### src/rtl/br_recover_ctrl.sv
// Branch-mispredict recovery sequencer: reads the free-list checkpoint, squashes younger ROB entries
// two per cycle, then restores the free-list head and ROB tail. Optional stats: define BR_RECOVER_STATS_EN.
module br_recover_ctrl (
    input  logic       clock,
    input  logic       reset,
    input  logic       ex_mispredict,
    input  logic [4:0] ex_branch_robidx,
    input  logic [4:0] rob_head_in,
    input  logic [4:0] rob_tail_in,
    input  logic [4:0] bs_fl_head_in,
    output logic       bs_rd_en_out,
    output logic [4:0] bs_rd_idx_out,
    output logic [1:0] rob_squash_valid_out,
    output logic [4:0] rob_squash_idxA_out,
    output logic [4:0] rob_squash_idxB_out,
    output logic       fl_restore_en_out,
    output logic [4:0] fl_restore_head_out,
    output logic [4:0] rob_tail_restore_out,
    output logic       stall_out,
    output logic       recover_done_out
`ifdef BR_RECOVER_STATS_EN
    ,
    output logic [15:0] stat_recoveries_out,
    output logic [15:0] stat_squashed_out
`endif
);

    typedef enum logic [1:0] {IDLE, READ, SQUASH, RESTORE} state_t;

    state_t     state_q, state_d;
    logic [4:0] br_idx_q, br_idx_d;
    logic [4:0] walk_q, walk_d;
    logic [4:0] ckpt_q, ckpt_d;

    logic       rd_en_q, rd_en_d;
    logic [4:0] rd_idx_q, rd_idx_d;
    logic [1:0] sq_valid_q, sq_valid_d;
    logic [4:0] sq_a_q, sq_a_d;
    logic [4:0] sq_b_q, sq_b_d;
    logic       fl_en_q, fl_en_d;
    logic [4:0] fl_head_q, fl_head_d;
    logic [4:0] tail_rst_q, tail_rst_d;
    logic       done_q, done_d;
    logic       stall_q;

    logic [4:0] walk_m1;
    logic [4:0] br_p1;
    logic [4:0] br_d_p1;
    logic       slot_b_ok;
    logic [4:0] new_age;
    logic [4:0] cur_age;
    logic       relatch;

    assign walk_m1   = walk_q - 5'd1;
    assign br_p1     = br_idx_q + 5'd1;
    assign br_d_p1   = br_idx_d + 5'd1;
    assign slot_b_ok = (walk_q != br_p1);

    // Ages are distances from the ROB head, so a smaller age means an older instruction.
    assign new_age = ex_branch_robidx - rob_head_in;
    assign cur_age = br_idx_q - rob_head_in;
    assign relatch = ex_mispredict && (state_q != IDLE) && (new_age < cur_age);

    always_comb begin
        state_d  = state_q;
        br_idx_d = br_idx_q;
        walk_d   = walk_q;
        ckpt_d   = ckpt_q;
        case (state_q)
            IDLE: begin
                if (ex_mispredict) begin
                    br_idx_d = ex_branch_robidx;
                    walk_d   = rob_tail_in - 5'd1;
                    state_d  = READ;
                end
            end
            READ: begin
                ckpt_d  = bs_fl_head_in;
                state_d = (walk_q == br_idx_q) ? RESTORE : SQUASH;
            end
            SQUASH: begin
                walk_d = slot_b_ok ? (walk_q - 5'd2) : walk_m1;
                if (!slot_b_ok || (walk_m1 == br_p1)) begin
                    state_d = RESTORE;
                end
            end
            RESTORE: begin
                state_d = IDLE;
            end
            default: state_d = IDLE;
        endcase
        // An older mispredict re-reads its checkpoint; walk keeps going from where it is, so
        // entries already squashed are never revisited.
        if (relatch) begin
            br_idx_d = ex_branch_robidx;
            state_d  = READ;
        end
    end

    // Outputs are registered from the next-state values so they line up with the state they describe.
    always_comb begin
        rd_en_d    = (state_d == READ);
        rd_idx_d   = rd_en_d ? br_idx_d : 5'd0;
        sq_valid_d = 2'b00;
        sq_a_d     = 5'd0;
        sq_b_d     = 5'd0;
        if (state_d == SQUASH) begin
            sq_valid_d[0] = 1'b1;
            sq_a_d        = walk_d;
            if (walk_d != br_d_p1) begin
                sq_valid_d[1] = 1'b1;
                sq_b_d        = walk_d - 5'd1;
            end
        end
        fl_en_d    = (state_d == RESTORE);
        fl_head_d  = fl_en_d ? ckpt_d : 5'd0;
        tail_rst_d = fl_en_d ? br_d_p1 : 5'd0;
        done_d     = fl_en_d;
    end

    always_ff @(posedge clock) begin
        if (reset) begin
            state_q    <= IDLE;
            br_idx_q   <= 5'd0;
            walk_q     <= 5'd0;
            ckpt_q     <= 5'd0;
            rd_en_q    <= 1'b0;
            rd_idx_q   <= 5'd0;
            sq_valid_q <= 2'b00;
            sq_a_q     <= 5'd0;
            sq_b_q     <= 5'd0;
            fl_en_q    <= 1'b0;
            fl_head_q  <= 5'd0;
            tail_rst_q <= 5'd0;
            done_q     <= 1'b0;
            stall_q    <= 1'b0;
        end else begin
            state_q    <= state_d;
            br_idx_q   <= br_idx_d;
            walk_q     <= walk_d;
            ckpt_q     <= ckpt_d;
            rd_en_q    <= rd_en_d;
            rd_idx_q   <= rd_idx_d;
            sq_valid_q <= sq_valid_d;
            sq_a_q     <= sq_a_d;
            sq_b_q     <= sq_b_d;
            fl_en_q    <= fl_en_d;
            fl_head_q  <= fl_head_d;
            tail_rst_q <= tail_rst_d;
            done_q     <= done_d;
            stall_q    <= (state_d != IDLE);
        end
    end

    assign bs_rd_en_out         = rd_en_q;
    assign bs_rd_idx_out        = rd_idx_q;
    assign rob_squash_valid_out = sq_valid_q;
    assign rob_squash_idxA_out  = sq_a_q;
    assign rob_squash_idxB_out  = sq_b_q;
    assign fl_restore_en_out    = fl_en_q;
    assign fl_restore_head_out  = fl_head_q;
    assign rob_tail_restore_out = tail_rst_q;
    assign recover_done_out     = done_q;
    // The front end must stall in the very cycle the mispredict arrives, before the FSM leaves IDLE.
    assign stall_out            = stall_q | (ex_mispredict & ~reset);

`ifdef BR_RECOVER_STATS_EN
    logic [15:0] recov_cnt_q;
    logic [15:0] sq_cnt_q;
    logic [1:0]  sq_n;

    assign sq_n = {1'b0, sq_valid_q[0]} + {1'b0, sq_valid_q[1]};

    always_ff @(posedge clock) begin
        if (reset) begin
            recov_cnt_q <= 16'd0;
            sq_cnt_q    <= 16'd0;
        end else begin
            if (fl_en_q && (recov_cnt_q != 16'hFFFF)) begin
                recov_cnt_q <= recov_cnt_q + 16'd1;
            end
            if (sq_cnt_q > (16'hFFFF - {14'd0, sq_n})) begin
                sq_cnt_q <= 16'hFFFF;
            end else begin
                sq_cnt_q <= sq_cnt_q + {14'd0, sq_n};
            end
        end
    end

    assign stat_recoveries_out = recov_cnt_q;
    assign stat_squashed_out   = sq_cnt_q;
`endif

endmodule

### config.mk
export PLATFORM = asap7
export DESIGN_NAME = br_recover_ctrl
export DESIGN_NICKNAME = d
export VERILOG_FILES = /design/src/rtl/br_recover_ctrl.sv
export SDC_FILE = /design/constraint.sdc
export NUM_CORES = 1
export LEC_CHECK = 0
export ABC_AREA = 0
export BUFFER_PORTS_ARGS = -buffer_cell BUFx2_ASAP7_75t_R
export CORE_ASPECT_RATIO = 1.25
export CORE_UTILIZATION = 40
export CORNER = BC
export DETAILED_ROUTE_END_ITERATION = 10
export PLACE_DENSITY_LB_ADDON = 0.12
export SYNTH_ARGS = -nofsm -noshare
export SYNTH_HDL_FRONTEND = slang
export SYNTH_SLANG_ARGS = --single-unit
### constraint.sdc
# times in ps, capacitances in fF
create_clock -name clock -period 730 [get_ports clock]
set_clock_uncertainty 20 [all_clocks]
set_input_delay 182.5 -clock clock [delete_from_list [all_inputs] [get_ports clock]]
set_output_delay 182.5 -clock clock [all_outputs]
set_load 2 [all_outputs]
==> run summary, run 1 <==
PwrDens - 9320 nW/um^2
1st-iter DRT viols - 78
Post-route ant nets - 0
Gpl congestion - 0.512
Avg Inst Size Synth - 0.129 sq um
Startpoint Class - primary input
Worst EP required - 745 ps
Clock Tree Root - BUFx4
Leakage - 31.1 nW
Setup ws final - 185 ps
CP Max Fanout - 9
Status - completed
Dpl hpwl - 616 um
Vias in the first global route - 2724
Proportion of layout cells with a drive suffix above 1 - 41.5%
Async SR Flop Fraction - 0%
Worst slew pin tran - 97.5 ps
Layout Nets - 414
Final Max Slew Viols - 0
CP Capture Type - register
Peak supply drop - 2320 uV
Starting Density - 40.8%
Avg WL per Cell - 1.65 um
Worst EP arrival - 560 ps
Critical Path Source - ex_branch_robidx[0]
Post-route DRC - 0
IO Pins - 54
Detailed Routing Iterations Pass 1 - 3
Die width - 11.4 um
First-pass GRT wire length - 1300 um
Top_reg_cell synth - DFFHQNx1
Chip height - 13.8 um
Worst-skew pair later-pin latency - 44 ps
Seq/Total Area, Yosys - 31.0%
Final global-route overflow total - 0
Antenna cells - 0
Synthesis Warnings - 1
Final setup fails - 0
Num Clock Sinks - 47
Most frequent cells in the layout - 54 x INVx1, 54 x BUFx2, 47 x DFFHQNx1
Slew headroom - 69.5%
Cells after Synth - 342
Area growth from synthesis to layout - 13.6%
Hold path start - ckpt_q[0]
Avg Vias per Cell - 5.98
H-tree Lvls - 2
Routed WL - 777 um
Die area - 157 sq um
Minimum clock period - 545 ps
Input/output buffers - 53
Resized Gates After CTS - 0
Final period utilization - 74.7%
Worst R2R Start - br_idx_q[1]
Kind of critical path - primary input to register
CTS Buf Count - 5
Hold Path Class - register to register
TNS Setup - 0 ps
Mapped cell area - 44.3 sq um
Largest net degree at the start of global routing - 17
Final hold vios - 0
RSZ-0062 raised after global routing - no
Pre-CTS setup slack - 134 ps
Fmax - 1.83 GHz
Yosys reg bits - 47
Clock transition at the registers of the reported paths - 20 ps
# Post-CTS Setup Buffers - 0
Total track usage - 6.28%
Floorplan core area - 108 sq um
Routed via count - 2824
Placement row count - 43
CTS tree - built
Synth unique cells - 39
Hold-fix buffers, CTS - 0
Post-synthesis net count - 371
Max-cap violations - 0
Clock buffer depth - 2
cells in the mapped netlist, types with 6 or more instances:
master | count | share of area (%)
INVx1 | 54 | 5.3
DFFHQNx1 | 47 | 31
AND2x2 | 26 | 5.1
NAND2x1 | 22 | 4.3
OA211x2 | 19 | 5.0
NOR2x1 | 18 | 3.6
AND3x1 | 15 | 3.0
XNOR2x2 | 15 | 5.4
OR3x1 | 13 | 2.6
OA21x2 | 12 | 2.8
BUFx2 | 10 | 1.6
OA31x2 | 8 | 4.0
AO21x1 | 7 | 1.4
AOI211x1 | 7 | 2.8
XOR2x2 | 7 | 2.5
FAx1 | 6 | 2.8
critical path, cell delays in order:
cell and delay, ps:
BUFx2 13, INVx1 12, NAND2x1 11, FAx1 16, INVx1 12, FAx1 50
NAND2x1 21, OA21x2 20, AOI211x1 38, OA211x2 34, AOI211x1 36, AND4x1 32
XNOR2x2 27, XNOR2x2 28, OA31x2 23
cell type report:
type,instances,area (sq um)
Inverter,54,2.36
Multi-Input combinational cell,224,26.6
Clock buffer,8,1.25
Sequential cell,47,13.7
Tap cell,86,2.51
Timing Repair Buffer,53,3.86
Fill cell,586,58.2
metal layers:
layer  routed length, um  share of wire (%)  track usage, %  vias up
M1                     -                  -               -     1212
M2                   323                 42            14.0     1476
M3                   382                 49            12.8      103
M4                    42                5.4            1.55       33
M5                    29                3.7            2.16        0
M6                     0                  0               0        0
M7                     0                  0               0        -
logic make-up after synthesis:
kind of cell | after synthesis | synth area share (%)
xor+xnor | 23 | 8.37
fa+ha+maj | 6 | 2.77
buf+inv | 71 | 8.96
compound gates | 76 | 23.5
simple gates | 119 | 25.4
flops | 47 | 31.0
sequential cells by signal (all words and copies together), names as in the netlist:
signal	flops
br_idx_q	5
rob_squash_idxA_out	5
rob_squash_valid_out	2
bs_rd_en_out	1
walk_q	5
ckpt_q	5
rob_tail_restore_out	5
bs_rd_idx_out	5
fl_restore_head_out	5
state_q	2
recover_done_out	1
stall_q	1
rob_squash_idxB_out	5
path summary, 6_finish.rpt:
path | slack (ps) | to | depth (start not counted)
setup / recovery | 185 | rob_squash_idxB_out[3] | 15
hold / removal | 33 | fl_restore_head_out[0] | 2
setup reg to reg | 264 | rob_squash_idxB_out[3] | 12
hold reg to reg | 33 | fl_restore_head_out[0] | 2
metrics by stage:
step / area [sq um] / power (mW) / utilization [%] / std cells / hold WS (ps)
final: 50.3 / 0.469 / 46.4 / 472 / 32.7
after detailed placement: 49.0 / 0.396 / 45.2 / 464 / 34.8
after global routing: 50.3 / 0.487 / 46.4 / 472 / 33.8
after CTS: 50.3 / 0.472 / 46.4 / 472 / 33.6
after floorplan: 44.3 / 0.377 / - / 342 / 34.0
after global placement: 49.0 / 0.395 / 45.2 / 464 / 34.5
where the power goes:
group	internal [mW]	switching, mW	leakage [nW]
Combinational	0.115	0.131	22.3
Sequential	0.125	0.0192	7.68
Clock	0.0456	0.0326	1.11
No activity file was read; power rests on OpenSTA's default activity.
==> run 2: changes to the inputs <==
==> constraint.sdc (replaced) <==
# times in ps, capacitances in fF
create_clock -name clock -period 442 [get_ports clock]
set_clock_uncertainty 20 [all_clocks]
set_input_delay 110.5 -clock clock [delete_from_list [all_inputs] [get_ports clock]]
set_output_delay 110.5 -clock clock [all_outputs]
set_load 2 [all_outputs]
==> run summary, run 2 (synthesis gave the netlist of run 1 again) <==
Layout Nets - 449 (+8.5%)
Vias in the first global route - 2921 (+7.2%)
Clk pwr share - 14.5% (-2.2 points)
Total track usage - 6.32% (+0.032 points)
RSZ-0062 raised after global routing - yes
PwrDens - 15500 nW/um^2 (+66%)
Most frequent cells in the layout - 52 x INVx1, 51 x BUFx2, 47 x DFFHQNx1
Switch share - 38.3% (-0.67 points)
Gpl congestion - 0.512 (unchanged)
Startpoint Class - primary input
Worst Hold Slack - 35.0 ps (+2.25 ps)
Post-route DRC - 0 (unchanged)
Leakage - 34.3 nW (+10%)
Setup ws final - 9.31 ps (-176 ps)
Floorplan core area - 108 sq um (unchanged)
Final Max Slew Viols - 0 (unchanged)
Logic gate share of total power - 57.6% (+5.1 points)
Final hold vios - 0 (unchanged)
Status - completed
Die width - 11.4 um (unchanged)
Max-cap violations - 0 (unchanged)
Int Power - 516 uW (+80%)
CP Capture Type - register
Worst-skew pair later-pin latency - 44 ps (about the same)
Critical Path Source - rob_head_in[0]
Input/output buffers - 53 (unchanged)
Last element of the critical path - rob_squash_idxB_out[3]
Antenna cells - 0 (unchanged)
Num Clock Sinks - 47 (unchanged)
Chip height - 13.8 um (unchanged)
Placement row count - 43 (unchanged)
1st-iter DRT viols - 67 (-14%)
Psw - 320 uW (+75%)
Detailed Routing Iterations Pass 1 - 3 (unchanged)
Largest net degree at the start of global routing - 17 (unchanged)
Dpl hpwl - 651 um (+5.6%)
Routed WL - 798 um (+2.7%)
Reg2reg end - rob_squash_idxB_out[3]
Avg Vias per Cell - 5.91 (-1.2%)
Fmax - 2.31 GHz
Peak supply drop - 4820 uV (+110%)
Clock transition at the registers of the reported paths - 22 ps (about the same)
Seq pwr share - 27.9% (-2.9 points)
Final period utilization - 97.9%
Kind of critical path - primary input to register
Worst EP arrival - 455 ps (-105 ps)
Pre-CTS setup slack - -55.9 ps (-190 ps)
Minimum clock period - 433 ps
Clock buffer depth - 2 (unchanged)
Clock Tree Root - BUFx4
Reg2reg path depth - 16 (+4)
Proportion of layout cells with a drive suffix above 1 - 48.0% (+6.5 points)
Post-route ant nets - 0 (unchanged)
CP Max Fanout - 6 (-3)
Reg-to-reg slack, setup - 38 ps (-227 ps)
First-pass GRT wire length - 1310 um (+0.85%)
IO Pins - 54 (unchanged)
Die area - 157 sq um (unchanged)
H-tree Lvls - 2 (unchanged)
Final global-route overflow total - 0 (unchanged)
Util after Layout - 49.8% (+3.4 points)
Final setup fails - 0 (unchanged)
Hold-fix buffers, CTS - 0 (unchanged)
Commonest non-fill, non-tap cell in the layout - INVx1
CTS tree - built
Avg WL per Cell - 1.57 um (-4.4%)
Hold Path Class - register to register
CTS Buf Count - 5 (unchanged)
Starting Density - 40.8% (unchanged)
Worst EP required - 465 ps (-281 ps)
Worst R2R Start - br_idx_q[0]
Area growth from synthesis to layout - 22.0%
Worst slew pin tran - 96.5 ps (-0.918 ps)
Routed via count - 2998 (+6.2%)
Slew headroom - 69.8% (+0.29 points)
-- run 2: changes by cell type in the layout (fill, tap and decap cells not counted), moves of 2 or more --
| cell | delta |
|---|---|
| INVx5 | +2 |
| BUFx3 | +35 |
| BUFx2 | -3 |
| INVx1 | -2 |
-- run 2: per-stage QoR --
stage / total power [mW] / instances / instance area [sq um] / setup TNS [ps]
after floorplan: 0.627 / 342 / 44.6 / -229
final: 0.836 / 507 / 54.0 / 0
after detailed placement: 0.708 / 494 / 51.9 / -835
after global routing: 0.866 / 507 / 54.0 / -3.89
after CTS: 0.832 / 504 / 53.3 / 0
after global placement: 0.707 / 494 / 51.9 / -794
-- run 2: layout make-up --
cell class | count | area (sq um)
fill | 598 | 54.5
inverter | 54 | 2.45
multi-input combinational | 224 | 27.0
tap | 86 | 2.51
sequential | 47 | 13.7
clock inverter | 1 | 0.102
clock buffer | 7 | 1.06
timing repair buffer | 88 | 7.19
-- run 2: power by group through the flow --
stage / Clock [mW] / Combinational (mW) / Sequential (mW)
after detailed placement: 0 / 0.468 / 0.240
after global routing: 0.127 / 0.503 / 0.236
after floorplan: 0 / 0.400 / 0.227
final: 0.121 / 0.482 / 0.233
after global placement: 0 / 0.466 / 0.241
after CTS: 0.123 / 0.475 / 0.234
-- run 2: per-layer routing --
layer | part of all wire [%] | track usage, % | wire length (um)
M2 | 40 | 13.3 | 323
M3 | 51 | 13.5 | 405
M4 | 4.9 | 1.60 | 39
M5 | 3.6 | 2.16 | 29
M6 | 0 | 0 | 0
M7 | 0 | 0 | 0
-- run 2: worst max-delay path, stage by stage --
cell      delay (ps)
BUFx6f            11
NAND2x2           10
FAx1              18
FAx1              20
INVx1             13
FAx1              25
XNOR2x2           31
OR3x1             29
NAND3x2           18
BUFx3             17
NOR2x2            10
AOI211x1          23
BUFx3             23
NOR2x1             8
OA21x2            17
OR5x2             48
OA31x2            21
-- run 2: what timing repair did --
action                                  in CTS  in global routing
pin swaps                                   10                 19
gates resized for setup                      2                  9
setup buffers                                2                  3
endpoints found under the setup margin       6                  6
-- run 2: worst min path at each step --
| stage | to | startpoint | depth (start not counted) |
|---|---|---|---|
| 3_3_place_gp | ckpt_q[0] | ckpt_q[0] | 2 |
| 2_1_floorplan | ckpt_q[0] | ckpt_q[0] | 2 |
| 4_1_cts | fl_restore_head_out[3] | ckpt_q[3] | 2 |
| 6_report | fl_restore_head_out[1] | ckpt_q[1] | 2 |
| 5_1_grt | fl_restore_head_out[3] | ckpt_q[3] | 2 |
| 3_5_place_dp | ckpt_q[3] | ckpt_q[3] | 2 |
==> run 3: changes to the inputs <==
--- a/config.mk
+++ b/config.mk
@@ -8,7 +8,7 @@
 export ABC_AREA = 0
 export BUFFER_PORTS_ARGS = -buffer_cell BUFx2_ASAP7_75t_R
 export CORE_ASPECT_RATIO = 1.25
-export CORE_UTILIZATION = 40
+export CORE_UTILIZATION = 52
 export CORNER = BC
 export DETAILED_ROUTE_END_ITERATION = 10
 export PLACE_DENSITY_LB_ADDON = 0.12
==> run summary, run 3 (synthesis gave the netlist of run 1 again) <==
Detailed Routing Iterations Pass 1 - 3 (unchanged)
Hold-fix buffers, CTS - 0 (unchanged)
Final period utilization - 99.1% (+1.2 points)
1st-iter DRT viols - 42 (-37%)
Status - completed
Antenna cells - 0 (unchanged)
Starting Density - 54.0% (+13 points)
RSZ-0062 raised after global routing - yes
Largest net degree at the start of global routing - 17 (unchanged)
Avg WL per Cell - 1.53 um (-3.0%)
Worst EP arrival - 451 ps (-4 ps)
Commonest non-fill, non-tap cell in the layout - BUFx2
Worst EP required - 455 ps (-10 ps)
Worst-skew pair later-pin latency - 43 ps (about the same)
Avg Vias per Cell - 6.06 (+2.5%)
IO Pins - 54 (unchanged)
Max-cap violations - 0 (unchanged)
Most frequent cells in the layout - 56 x BUFx2, 52 x INVx1, 47 x DFFHQNx1
Chip height - 12.3 um (-11%)
First-pass GRT wire length - 1250 um (-4.1%)
Die area - 126 sq um (-20%)
Util after Layout - 64.9% (+15 points)
Critical Path Source - rob_head_in[0]
Slew headroom - 70.2% (+0.39 points)
CTS tree - built
PwrDens - 15100 nW/um^2 (-2.2%)
H-tree Lvls - 2 (unchanged)
Final global-route overflow total - 0 (unchanged)
Input/output buffers - 53 (unchanged)
Area growth from synthesis to layout - 20.2%
Dpl hpwl - 629 um (-3.5%)
CTS Buf Count - 5 (unchanged)
Total track usage - 7.79% (+1.5 points)
Placement row count - 37 (-14%)
Hold path start - ckpt_q[0]
Cell total after placement - 483 (-2.2%)
Peak supply drop - 3550 uV (-26%)
Final Instance Count excl. Fillers - 497 (-2.0%)
Post-route DRC - 0 (unchanged)
Minimum clock period - 438 ps (+5.51 ps)
Worst R2R Start - br_idx_q[0]
Proportion of layout cells with a drive suffix above 1 - 47.8% (-0.23 points)
CP Capture Type - register
Vias in the first global route - 2963 (+1.4%)
Clock buffer depth - 2 (unchanged)
Floorplan core area - 82.0 sq um (-24%)
Routed WL - 759 um (-4.9%)
Final hold vios - 0 (unchanged)
Kind of critical path - primary input to register
Worst slew pin tran - 95.3 ps (-1.23 ps)
Gpl congestion - 0.559 (+9.2%)
Clock Tree Root - BUFx2
Layout Nets - 451 (+0.45%)
Final setup fails - 0 (unchanged)
Startpoint Class - primary input
Total Power - 806 uW (-3.6%)
Hold Path Class - register to register
Num Clock Sinks - 47 (unchanged)
Setup ws final - 3.80 ps (-5.51 ps)
CP Max Fanout - 6 (unchanged)
Post-route ant nets - 0 (unchanged)
Clock transition at the registers of the reported paths - 33 ps (+11 ps)
Leakage - 33.9 nW (-1.2%)
Fmax - 2.28 GHz (-1.3%)
Pre-CTS setup slack - -56.5 ps (-0.586 ps)
Routed via count - 3012 (+0.47%)
Final Max Slew Viols - 0 (unchanged)
Die width - 10.3 um (-10%)
[run 3: changes by cell type in the layout (fill, tap and decap cells not counted)]
cell,previous run,this run
NOR2x1,17,18
BUFx2,51,56
INVx3,1,2
BUFx6f,1,0
AND3x1,14,15
AND3x4,1,0
BUFx12,0,1
BUFx4,5,0
BUFx3,35,37
NOR2x2,2,1
BUFx24,1,0
[run 3: path summary, 6_finish.rpt]
check / cells past startpoint / endpoint / slack [ps]
setup / recovery: 17 / rob_squash_idxB_out[4] / 4
hold / removal: 2 / fl_restore_head_out[0] / 33
setup reg to reg: 16 / rob_squash_idxB_out[4] / 27
hold reg to reg: 2 / fl_restore_head_out[0] / 33
[run 3: per-layer routing]
metal / global-route usage [%] / up-vias / wire length [um]
M1: - / 1285 / -
M2: 15.8 / 1580 / 280
M3: 16.7 / 115 / 387
M4: 2.36 / 32 / 58
M5: 2.88 / 0 / 33
M6: 0 / 0 / 0
M7: 0 / - / 0
[run 3: layout make-up]
type / count / area [sq um]
clock buffers: 6 / 0.598
clock inverters: 2 / 0.175
fillers: 481 / 28.8
inverters: 54 / 2.45
multi-input cells: 224 / 26.8
flip-flops and latches: 47 / 13.7
well taps: 74 / 2.16
repair buffers: 90 / 7.33
[run 3: where the power goes]
group	switching (mW)	internal [mW]	leakage (nW)	total (mW)
sequential	0.0269	0.207	7.68	0.234
clock	0.0556	0.0344	0.576	0.0900
combinational	0.236	0.246	25.7	0.482
total	0.318	0.488	33.9	0.806
[run 3: worst max-delay path, stage by stage]
cell and delay [ps]:
BUFx12f 11, NAND2x2 9, FAx1 20, FAx1 20, INVx1 13, FAx1 25
XNOR2x2 32, OR3x1 28, NAND3x2 20, BUFx3 17, NOR2x2 10, BUFx3 16
AOI211x1 13, AND4x1 25, XNOR2x2 27, XNOR2x2 30, OA31x2 23
[run 3: per-stage QoR]
step	cell area [sq um]	hold WS, ps	TNS [ps]
global route	53.2	35.8	-22.3
global placement	51.7	34.5	-825
CTS	52.8	33.9	0
floorplan	44.6	34.0	-229
detailed placement	51.7	34.8	-890
finish	53.2	33.2	0
[run 3: what timing repair did]
item                                    CTS  global route
setup buffers                             4             2
resized for setup                         3             4
endpoints found under the setup margin    6             6
pin swaps                                19            11
